File: config.mk
export PLATFORM = asap7
export DESIGN_NAME = ctl_seq_flat
export DESIGN_NICKNAME = d
export VERILOG_FILES = /design/src/rtl/ctl_seq_pkg.sv /design/src/rtl/ctl_seq_if.sv /design/src/rtl/ctl_beat_gen.sv /design/src/rtl/ctl_seq.sv /design/src/flat_wrapper.sv
export SDC_FILE = /design/constraint.sdc
export NUM_CORES = 1
export LEC_CHECK = 0
export ABC_AREA = 1
export BUFFER_PORTS_ARGS = -buffer_cell BUFx4_ASAP7_75t_R
export CAP_MARGIN = 20
export CORE_UTILIZATION = 35
export CORNER = WC
export CTS_CLUSTER_SIZE = 16
export DETAILED_ROUTE_END_ITERATION = 10
export GPL_ROUTABILITY_DRIVEN = 0
export GPL_TIMING_DRIVEN = 0
export PLACE_DENSITY = 0.65
export SLEW_MARGIN = 10
export SYNTH_ARGS = -nofsm -noshare
export SYNTH_HDL_FRONTEND = slang
export SYNTH_HIERARCHICAL = 1
export SYNTH_MINIMUM_KEEP_SIZE = 0
export SYNTH_SLANG_ARGS = --single-unit
File: constraint.sdc
# times in ps, capacitances in fF
create_clock -name t3 -period 1258 [get_ports t3]
set_input_delay 125.8 -clock t3 [delete_from_list [all_inputs] [get_ports t3]]
set_output_delay 125.8 -clock t3 [all_outputs]
set_load 2 [all_outputs]
File: src/rtl/ctl_seq_pkg.sv
// Shared types and console mode codes for the control sequencer.
package ctl_seq_pkg;

  typedef enum logic [2:0] {
    ST_IDLE,
    ST_CON,
    ST_FETCH0,
    ST_EXEC,
    ST_INTC,
    ST_HALT
  } state_e;

  localparam logic [2:0] MODE_RUN    = 3'b000;
  localparam logic [2:0] MODE_WR_MEM = 3'b001;
  localparam logic [2:0] MODE_RD_MEM = 3'b010;
  localparam logic [2:0] MODE_RD_REG = 3'b011;
  localparam logic [2:0] MODE_WR_REG = 3'b100;

endpackage

File: src/rtl/ctl_seq_if.sv
// Console/decoder bundle between the sequencer (slave) and its surroundings (master).
interface ctl_seq_if #(
  parameter int NBEAT = 3,
  parameter int NREG  = 4,
  parameter int SWW   = 3
);
  localparam int RW = $clog2(NREG);

  logic [SWW-1:0]   sw;
  logic             start;
  logic             short_op;
  logic             long_op;
  logic             halt_req;
  logic             int_req;
  logic             ei;
  logic             di;

  logic [NBEAT-1:0] w;
  logic             st0;
  logic             stop;
  logic [RW-1:0]    reg_idx;
  logic             inta;
  logic             ie;
  logic [SWW-1:0]   mode;

  modport master (
    output sw, start, short_op, long_op, halt_req, int_req, ei, di,
    input  w, st0, stop, reg_idx, inta, ie, mode
  );

  modport slave (
    input  sw, start, short_op, long_op, halt_req, int_req, ei, di,
    output w, st0, stop, reg_idx, inta, ie, mode
  );
endinterface

File: src/rtl/ctl_beat_gen.sv
// One-hot beat ring: holds, advances one position, or restarts at W[1].
module ctl_beat_gen #(
  parameter int NBEAT = 3
) (
  input  logic             clk,
  input  logic             rst,
  input  logic             restart,
  input  logic             advance,
  output logic [NBEAT-1:0] w
);

  // NOTE: state registers use non-blocking assignments so every flop samples pre-edge values.
  always_ff @(posedge clk or posedge rst) begin
    if (rst)          w <= NBEAT'(1);
    else if (restart) w <= NBEAT'(1);
    else if (advance) w <= {w[NBEAT-2:0], w[NBEAT-1]};
  end

endmodule

File: src/rtl/ctl_seq.sv
// Instruction/console control sequencer: fetch, variable-length execute, interrupt cycle, halt, console steps.
module ctl_seq
  import ctl_seq_pkg::*;
#(
  parameter int NBEAT = 3,
  parameter int NREG  = 4,
  parameter int SWW   = 3
) (
  input logic    t3,
  input logic    clr,
  ctl_seq_if.slave bus
);

  localparam int RW      = $clog2(NREG);
  localparam bit LONG_OK = (NBEAT > 2);

  state_e           state, state_n;
  logic [NBEAT-1:0] w;
  logic             st0, ie, con_step, halt_seen;
  logic [SWW-1:0]   mode;
  logic [RW-1:0]    reg_idx;

  logic restart, advance, end_beat, halt_now, take_int;
  logic latch_mode, st0_set, con_go, con_done, intc_enter;
  logic mode_mem, mode_reg;

  function automatic logic sw_legal(input logic [SWW-1:0] s);
    return s == SWW'(MODE_RUN)    || s == SWW'(MODE_WR_MEM) ||
           s == SWW'(MODE_RD_MEM) || s == SWW'(MODE_RD_REG) ||
           s == SWW'(MODE_WR_REG);
  endfunction

  assign mode_mem = (mode == SWW'(MODE_WR_MEM)) || (mode == SWW'(MODE_RD_MEM));
  assign mode_reg = (mode == SWW'(MODE_RD_REG)) || (mode == SWW'(MODE_WR_REG));

  // SHORT is only honoured at W[1] and LONG only at W[2]; past W[2] the ring runs to W[NBEAT].
  assign end_beat = w[0] ? bus.short_op
                  : w[1] ? !(bus.long_op && LONG_OK)
                  :        w[NBEAT-1];
  assign halt_now = halt_seen | bus.halt_req;
  assign take_int = bus.int_req & ie;

  ctl_beat_gen #(.NBEAT(NBEAT)) u_beat (
    .clk     (t3),
    .rst     (clr),
    .restart (restart),
    .advance (advance),
    .w       (w)
  );

  always_ff @(posedge t3 or posedge clr) begin
    if (clr) state <= ST_IDLE;
    else     state <= state_n;
  end

  // NOTE: every output of this block gets a default first, so no path can infer a latch.
  always_comb begin
    state_n    = state;
    restart    = 1'b1;
    advance    = 1'b0;
    latch_mode = 1'b0;
    st0_set    = 1'b0;
    con_go     = 1'b0;
    con_done   = 1'b0;
    intc_enter = 1'b0;
    case (state)
      ST_IDLE: begin
        if (bus.start && sw_legal(bus.sw)) begin
          latch_mode = 1'b1;
          state_n    = (bus.sw == SWW'(MODE_RUN)) ? ST_FETCH0 : ST_CON;
        end
      end
      ST_CON: begin
        if (con_step)       con_done = 1'b1;
        else if (bus.start) con_go   = 1'b1;
      end
      ST_FETCH0: begin
        st0_set = 1'b1;
        state_n = ST_EXEC;
      end
      ST_EXEC: begin
        if (end_beat) begin
          if (halt_now) state_n = ST_HALT;
          else if (take_int) begin
            state_n    = ST_INTC;
            intc_enter = 1'b1;
          end
        end else begin
          restart = 1'b0;
          advance = 1'b1;
        end
      end
      ST_INTC: begin
        if (w[1]) state_n = ST_EXEC;
        else begin
          restart = 1'b0;
          advance = 1'b1;
        end
      end
      ST_HALT: begin
        if (bus.start) state_n = ST_EXEC;
      end
      default: state_n = ST_IDLE;
    endcase
  end

  always_ff @(posedge t3 or posedge clr) begin
    if (clr) begin
      mode      <= '0;
      st0       <= 1'b0;
      ie        <= 1'b0;
      con_step  <= 1'b0;
      halt_seen <= 1'b0;
      reg_idx   <= '0;
    end else begin
      if (latch_mode) mode <= bus.sw;
      if (st0_set || (con_done && mode_mem)) st0 <= 1'b1;
      if (con_go)        con_step <= 1'b1;
      else if (con_done) con_step <= 1'b0;
      if (con_done && mode_reg) reg_idx <= reg_idx + RW'(1);
      // Halt request is remembered across beats and dropped once the instruction ends.
      if (state == ST_EXEC) halt_seen <= end_beat ? 1'b0 : halt_now;
      // Entering the interrupt cycle and DI both beat a simultaneous EI.
      if (intc_enter || bus.di) ie <= 1'b0;
      else if (bus.ei)          ie <= 1'b1;
    end
  end

  assign bus.w       = w;
  assign bus.st0     = st0;
  assign bus.ie      = ie;
  assign bus.mode    = mode;
  assign bus.reg_idx = reg_idx;
  assign bus.inta    = (state == ST_INTC) && w[0];
  assign bus.stop    = (state == ST_IDLE) || (state == ST_HALT) ||
                       ((state == ST_CON) && !con_step);

endmodule

File: src/flat_wrapper.sv
// flat-port wrapper written by rule: the top's interface ports become plain ports
module ctl_seq_flat import ctl_seq_pkg::*;
#(
  parameter int NBEAT = 3,
  parameter int NREG  = 4,
  parameter int SWW   = 3
)
  (t3, clr, bus_sw, bus_start, bus_short_op, bus_long_op, bus_halt_req, bus_int_req, bus_ei, bus_di, bus_w, bus_st0, bus_stop, bus_reg_idx, bus_inta, bus_ie, bus_mode);
  ctl_seq_if #(.NBEAT(NBEAT), .NREG(NREG), .SWW(SWW)) bus_i ();
  input logic t3;
  input logic clr;
  input wire logic [$bits(bus_i.sw)-1:0] bus_sw;
  input wire logic [$bits(bus_i.start)-1:0] bus_start;
  input wire logic [$bits(bus_i.short_op)-1:0] bus_short_op;
  input wire logic [$bits(bus_i.long_op)-1:0] bus_long_op;
  input wire logic [$bits(bus_i.halt_req)-1:0] bus_halt_req;
  input wire logic [$bits(bus_i.int_req)-1:0] bus_int_req;
  input wire logic [$bits(bus_i.ei)-1:0] bus_ei;
  input wire logic [$bits(bus_i.di)-1:0] bus_di;
  output wire logic [$bits(bus_i.w)-1:0] bus_w;
  output wire logic [$bits(bus_i.st0)-1:0] bus_st0;
  output wire logic [$bits(bus_i.stop)-1:0] bus_stop;
  output wire logic [$bits(bus_i.reg_idx)-1:0] bus_reg_idx;
  output wire logic [$bits(bus_i.inta)-1:0] bus_inta;
  output wire logic [$bits(bus_i.ie)-1:0] bus_ie;
  output wire logic [$bits(bus_i.mode)-1:0] bus_mode;
  assign bus_i.sw = bus_sw;
  assign bus_i.start = bus_start;
  assign bus_i.short_op = bus_short_op;
  assign bus_i.long_op = bus_long_op;
  assign bus_i.halt_req = bus_halt_req;
  assign bus_i.int_req = bus_int_req;
  assign bus_i.ei = bus_ei;
  assign bus_i.di = bus_di;
  assign bus_w = bus_i.w;
  assign bus_st0 = bus_i.st0;
  assign bus_stop = bus_i.stop;
  assign bus_reg_idx = bus_i.reg_idx;
  assign bus_inta = bus_i.inta;
  assign bus_ie = bus_i.ie;
  assign bus_mode = bus_i.mode;
  ctl_seq #(.NBEAT(NBEAT), .NREG(NREG), .SWW(SWW)) u_core (.t3(t3), .clr(clr), .bus(bus_i));
endmodule
==> results of run 1 <==
==> worst max-delay path, cell delays in order, from the launching register on <==
cell	delay, ps
DFFASRHQNx1	143
NAND2x1	60
NOR2x1	49
OR3x1	52
BUFx4	43
==> power groups by stage <==
stage          registers (W)  logic (W)  clock network (W)
3_3_place_gp       0.0000203  0.0000425                  0
5_1_grt            0.0000204  0.0000449         0.00000864
4_1_cts            0.0000201  0.0000431         0.00000833
2_1_floorplan      0.0000197  0.0000343                  0
3_5_place_dp       0.0000204  0.0000429                  0
6_report           0.0000200  0.0000426         0.00000816
==> cell usage after synthesis <==
library cell,n,area share [%]
INVx1,23,6.3
DFFASRHQNx1,15,36
NAND2x1,12,6.6
NOR2x1,11,6.1
AOI21x1,8,5.9
NAND3x1,6,6.1
OAI21x1,6,4.4
AO21x1,5,2.8
AND3x1,4,2.2
NAND2x2,4,3.7
AND2x2,3,1.7
INVx4,3,1.7
OR3x1,3,1.7
AND2x4,2,1.8
AND4x2,2,1.5
INVx2,2,0.74
TIEHIx1,2,0.55
XOR2x2,2,2.0
AND3x2,1,0.64
AO22x1,1,0.83
AOI211x1,1,1.1
AOI221x1,1,1.3
BUFx6f,1,0.92
INVx3,1,0.46
INVx5,1,0.64
NOR3x1,1,1.0
OA21x2,1,0.64
OAI22x1,1,0.92
==> per-layer routing <==
| layer | up-vias | part of all wire [%] | global-route usage (%) | routed length [µm] |
|---|---|---|---|---|
| M7 | - | 0 | 0 | 0 |
| M5 | 0 | 1.1 | 1.07 | 3 |
| M6 | 0 | 0 | 0 | 0 |
| M4 | 7 | 7.3 | 2.47 | 20 |
| M2 | 570 | 42 | 9.72 | 114 |
| M1 | 448 | - | - | - |
| M3 | 32 | 49 | 9.66 | 135 |
==> worst max path at each step <==
stage / from / to / slack, ps
2_1_floorplan: u_core/u_beat/w[1]$_DFFE_PP0P_ / u_core/u_beat/w[0]$_DFFE_PP1P_ / 805
3_3_place_gp: bus_short_op / u_core/u_beat/w[0]$_DFFE_PP1P_ / 788
3_5_place_dp: bus_short_op / u_core/u_beat/w[0]$_DFFE_PP1P_ / 785
4_1_cts: u_core/state[0]$_DFFE_PP0P_ / bus_stop / 714
5_1_grt: u_core/state[0]$_DFFE_PP0P_ / bus_stop / 698
6_report: u_core/state[0]$_DFFE_PP0P_ / bus_stop / 719
==> placed cells by master, fill, tap and decap left out, drive strengths merged <==
master | synthesis | layout
AO22 | 1 | 1
OAI22 | 1 | 1
AND4 | 2 | 2
OAI21 | 6 | 6
AND3 | 5 | 5
XOR2 | 2 | 2
NAND3 | 6 | 6
NAND2 | 16 | 16
OR3 | 3 | 3
AOI21 | 8 | 8
AO21 | 5 | 5
TIEHI | 2 | 15
DFFASRHQN | 15 | 15
NOR2 | 11 | 11
NOR3 | 1 | 1
AOI211 | 1 | 1
BUF | 1 | 28
OA21 | 1 | 1
INV | 30 | 30
AOI221 | 1 | 1
AND2 | 5 | 5
==> kinds of logic (layout without fill, tap and decap cells) <==
logic type | count (synthesis) | after routing | synth area share [%]
AND/OR/NAND/NOR | 49 | 49 | 32.9
buffers and inverters | 31 | 58 | 10.8
AO/OA/AOI/OAI | 24 | 24 | 17.8
flip-flops | 15 | 15 | 35.9
other | 2 | 15 | 0.552
XOR/XNOR | 2 | 2 | 2.02
==> area by class of cell <==
cell class / instances / area share, %
buffer: 1 / 0.708
clock buffer: 4 / 2.05
inverter: 30 / 7.58
multi-input combinational: 75 / 40.7
sequential: 15 / 27.6
tap: 48 / 6.80
tie: 15 / 3.19
timing repair buffer: 23 / 11.4
==> stage by stage <==
step,instance area (µm²),total power (W)
2_1_floorplan,16.4,0.0000540
3_3_place_gp,20.2,0.0000628
3_5_place_dp,20.2,0.0000632
4_1_cts,20.6,0.0000715
5_1_grt,20.6,0.0000740
6_report,20.6,0.0000708
==> metrics.md, run 1 <==
| Metric | Value |
|---|---|
| Status | completed |
| Final hold viol count | 0 |
| Period minus WS final | about 540 ps |
| Via density | ~5 |
| I/O pins | 24 |
| Register share of total power | 28.3% |
| Later-pin clock latency in the skew report | between 60 and 70 ps |
| Maxcap violations | 0 |
| TritonCTS clock tree | done |
| Via Count | between 1k and 1.5k |
| Worst IR Drop VDD | 0.000597 V |
| Crit end category | primary output |
| Syn Area/Cell | 0.129 µm² |
| WS Path Type | reg -> out |
| First-pass GRT wire length | 466 µm |
| Hold-fix buffers, CTS | 0 |
| Crit start category | flop |
| Vias in the first global route | between 1k and 1.5k |
| DRC viols | 0 |
| RSZ-0062 raised after global routing | no |
| CTS H-Tree Depth | 1 |
| Slew headroom | 48.4% |
| Worst reg2reg setup slack | slightly below 800 ps |
| Nets | 176 |
| DR iter-0 viols | 19 |
| Crit path arrival time | approximately 410 ps |
| Post_cts resized | 0 |
| Pre-CTS setup slack | just under 800 ps |
| Deepest clock path buffer count | 2 |
| Hold WC Path Type | in -> async |
| Clk slew on worst S/H paths | 45 ps |
| DRT Wirelength | around 270 µm |
| Leak | approximately 210 nW |
| Initial Util | roughly 37% |
| Clock power frac | a little under an eighth |
| Fillers | 250 |
| Net Sw Frac | between 40% and 50% |
| Worst Path Required | about 1100 ps |
| Largest net degree at the start of global routing | 13 |
| Library cells used by synthesis | 28 |
| Multi-input gate area | about 8.4 µm² |
| CP max FO | 6 |
| Worst R2R End | u_core/u_beat/w[0]$_DFFE_PP1P_ |
| #FFs+latches synth | 15 |
| PwrDens | roughly 3400 nW/µm² |
| Period utilization | a little over two fifths |
| PnR worst setup slack | ~700 ps |
| TNS Setup | 0 ps |
| Netlist Area Pre-Place | between 15 and 20 µm² |
| Diode count | 0 |
| Row count | 24 |
| Wire per inst | 1.29 µm |
| CTS Sinks | 15 |
| Die Height | approximately 8.7 µm |
| Pre-Repair DR Iteration Count | 2 |
| Die Width | ~8.7 µm |
| Total grt overflow | 0 |
| Placed Cells incl. Taps | roughly 210 |
| DP HPWL | roughly 230 µm |
| Total core area | around 43 µm² |
| Post-CTS Setup Inserts | 0 |
| Die area | 76.2 µm² |
| Yosys warnings | 34 |
| Port Buf Inserts | 23 |
| Post-detailed-route count of antenna-violating nets | 0 |
| FMAX | about 1900 MHz |
| Mapped Cells | roughly 120 |
| Worst R2R Start | u_core/u_beat/w[1]$_DFFE_PP0P_ |
| Setup violations, final | 0 |
| Worst hold margin | roughly 73 ps |
| Root Driver | BUFx2 |
| Final Core Density | 47.4% |
| Clk_skew | approximately 6.1 ps |
| Max-slew violation count | 0 |
| GRT Util Overall | 4.72% |
| Combinational share of power | about three fifths |
| Psw | around 0.000032 W |
| Int Power | ~0.000039 W |
| Share of cells above drive strength 1 | around 30% |
| Sequential fraction of the synthesis area | 35.9% |
| FF+latch area | approximately 5.7 µm² |
| Reg2Reg Depth | 11 |
| Area growth syn-to-layout | 29.9% |
| Worst Tran Pin Value | about 170 ps |
| Post-route insts no fill | ~210 |
| TritonCTS Buffers | 3 |
No activity file was read; power rests on OpenSTA's default activity.
==> run 2: changes to the inputs <==
- PLACE_DENSITY: 0.65 -> 0.67
- clock period: 1258 -> 440 ps (I/O delays scaled with it)
==> run 2 against run 1 <==
Net effect: via count is 4.8% higher; non-clock buffer count is 9 higher; global-route usage is 0.20 points higher; total power grew to 3.0 times the previous value; clock power grew to 2.9 times the previous value; core utilization is 2.0 points higher; register-to-register slack worse by 770 ps; design area is 4.3% higher; hold slack worse by 59 ps; clock skew is 0.27 ps lower.
==> metrics.md, run 2 (synthesis results as in run 1) <==
| Metric | Value |
|---|---|
| Status | completed |
| Pre-Repair DR Iteration Count | 2 (unchanged) |
| Worst R2R End | u_core/state[0]$_DFFE_PP0P_ |
| WL M4 | 20 µm (unchanged) |
| I/O pins | 24 (unchanged) |
| Nets | 185 (+5.1%) |
| Die Width | 8.73 µm (unchanged) |
| Share of cells above drive strength 1 | 36.6% (+6.0 points) |
| Die area | 76.2 µm² (unchanged) |
| Kind of cell adding the most delay to the critical path | flip-flops |
| Via Count | 1108 (+4.8%) |
| Clk slew on worst S/H paths | 47 ps (about the same) |
| Vias in the first global route | 1117 (+3.7%) |
| CTS H-Tree Depth | 1 (unchanged) |
| Total core area | 43.4 µm² (unchanged) |
| Crit path cell chain | BUFx2 -> AND3x1 -> AND2x2 -> OR3x1 -> BUFx4 |
| Worst reg2reg setup slack | 22 ps (-767 ps) |
| Pre-CTS setup slack | -22.3 ps (-808 ps) |
| Worst Tran Pin Value | 167 ps (+1.86 ps) |
| Clk_skew | 5.81 ps (-0.271 ps) |
| Die Height | 8.73 µm (unchanged) |
| Area growth syn-to-layout | 35.5% |
| Worst R2R Start | u_core/u_beat/w[1]$_DFFE_PP0P_ |
| PwrDens | 9900 nW/µm² (+190%) |
| FMAX | around 2300 MHz |
| TNS Setup | 0 ps (unchanged) |
| TritonCTS clock tree | done |
| Port Buf Inserts | 23 (unchanged) |
| Maxcap violations | 0 (unchanged) |
| M2 wire length | 113 µm (-0.88%) |
| Row count | 24 (unchanged) |
| Max-slew violation count | 0 (unchanged) |
| Post-detailed-route count of antenna-violating nets | 0 (unchanged) |
| CTS Sinks | 15 (unchanged) |
| DP HPWL | 233 µm (+2.3%) |
| Diode count | 0 (unchanged) |
| Initial Util | 36.5% (unchanged) |
| Crit end category | primary output |
| Via density | 5.04 (+0.54%) |
| Crit start category | flop |
| Total grt overflow | 0 (unchanged) |
| CP peak stage delay | 120 ps (-23 ps) |
| Hold WC Path Type | in -> async |
| Reg2Reg Depth | 10 (-1) |
| RSZ-0062 raised after global routing | yes |
| WS Path Type | reg -> out |
| M3 WL post-DR | 142 µm (+5.2%) |
| PnR worst setup slack | 13.0 ps (-706 ps) |
| CP max FO | 4 (-2) |
| Critical path buffers and inverters | 2 (+1) |
| Most frequent cells in the layout | BUFx4, INVx1, DFFASRHQNx1, TIEHIx1, NAND2x1 |
| Deepest clock path buffer count | 2 (unchanged) |
| Worst Path Required | 396 ps (-736 ps) |
| CP max stage cell | DFFASRHQNx1 |
| Setup violations, final | 0 (unchanged) |
| Root Driver | BUFx2 |
| First-pass GRT wire length | 483 µm (+3.6%) |
| TritonCTS Buffers | 3 (unchanged) |
| Worst IR Drop VDD | 0.00195 V (+230%) |
| Most common cell after layout, fill and taps aside | BUFx4 |
| Crit path arrival time | 383 ps (-31 ps) |
| Period utilization | 97.0% |
| Leak | 231 nW (+8.0%) |
| Final hold viol count | 0 (unchanged) |
| Period minus WS final | between 400 and 500 ps |
| DRT Wirelength | 285 µm (+4.4%) |
| DRC viols | 0 (unchanged) |
| DR iter-0 viols | 13 (-6) |
| Wire per inst | 1.30 µm (+0.12%) |
| Largest net degree at the start of global routing | 13 (unchanged) |
| Slew headroom | 47.8% (-0.58 points) |
| Later-pin clock latency in the skew report | 66 ps (+2 ps) |
| GRT Util Overall | 4.92% (+0.20 points) |
run 2: final cells by class:
class | count | area [µm²]
plain buffers | 1 | 0.146
clock buffers | 4 | 0.423
fillers | 230 | 21.9
inverters | 30 | 1.59
multi-input cells | 75 | 8.49
flip-flops and latches | 15 | 5.69
well taps | 48 | 1.40
tie cells | 15 | 0.656
repair buffers | 32 | 3.09
run 2: stage by stage:
step	hold WS, ps	util (%)	std cells	total power (W)	instance area, µm²
2_1_floorplan	24.9	-	136	0.000155	16.5
3_3_place_gp	67.7	46.6	207	0.000179	20.2
3_5_place_dp	67.9	46.6	207	0.000181	20.2
4_1_cts	12.4	48.8	217	0.000210	21.2
5_1_grt	9.22	49.5	220	0.000222	21.5
6_report	14.6	49.5	220	0.000213	21.5
run 2: report_power, final:
group / internal [W] / total [W] / switching (W)
registers: 0.0000435 / 0.0000529 / 0.00000937
logic: 0.0000609 / 0.000136 / 0.0000748
clock network: 0.0000129 / 0.0000239 / 0.0000110
total: 0.000117 / 0.000213 / 0.0000951
run 2: routing by layer:
metal / part of all wire, % / up-vias / track usage [%]
M1: - / 466 / -
M2: 40 / 592 / 10.3
M3: 50 / 40 / 10.2
M4: 7.0 / 10 / 2.31
M5: 2.8 / 0 / 1.12
M6: 0 / 0 / 0
M7: 0 / - / 0
run 2: worst max path at each step:
stage,slack (ps),cells past startpoint,end,startpoint
after global placement,-13,11,u_core/u_beat/w[0]$_DFFE_PP1P_,u_core/u_beat/w[1]$_DFFE_PP0P_
after global routing,-3,5,bus_stop,u_core/state[0]$_DFFE_PP0P_
after floorplan,1,10,u_core/u_beat/w[1]$_DFFE_PP0P_,u_core/u_beat/w[1]$_DFFE_PP0P_
after detailed placement,-22,10,u_core/u_beat/w[1]$_DFFE_PP0P_,u_core/u_beat/w[1]$_DFFE_PP0P_
final,13,5,bus_stop,u_core/state[2]$_DFFE_PP0P_
after CTS,2,5,bus_stop,u_core/state[2]$_DFFE_PP0P_
run 2: timing repair:
| item | 4_1_cts | 5_1_grt |
|---|---|---|
| hold buffers | 2 | 0 |
| setup endpoints to repair | 4 | 2 |
| gates resized for setup | 0 | 2 |
| setup buffers | 4 | 3 |
| pin swaps | 1 | 1 |
| hold endpoints to repair | 4 | 0 |
run 2: tightest hold or removal path, delay by kind of cell:
kind     cells  cell delay, ps
buf+inv      3              83
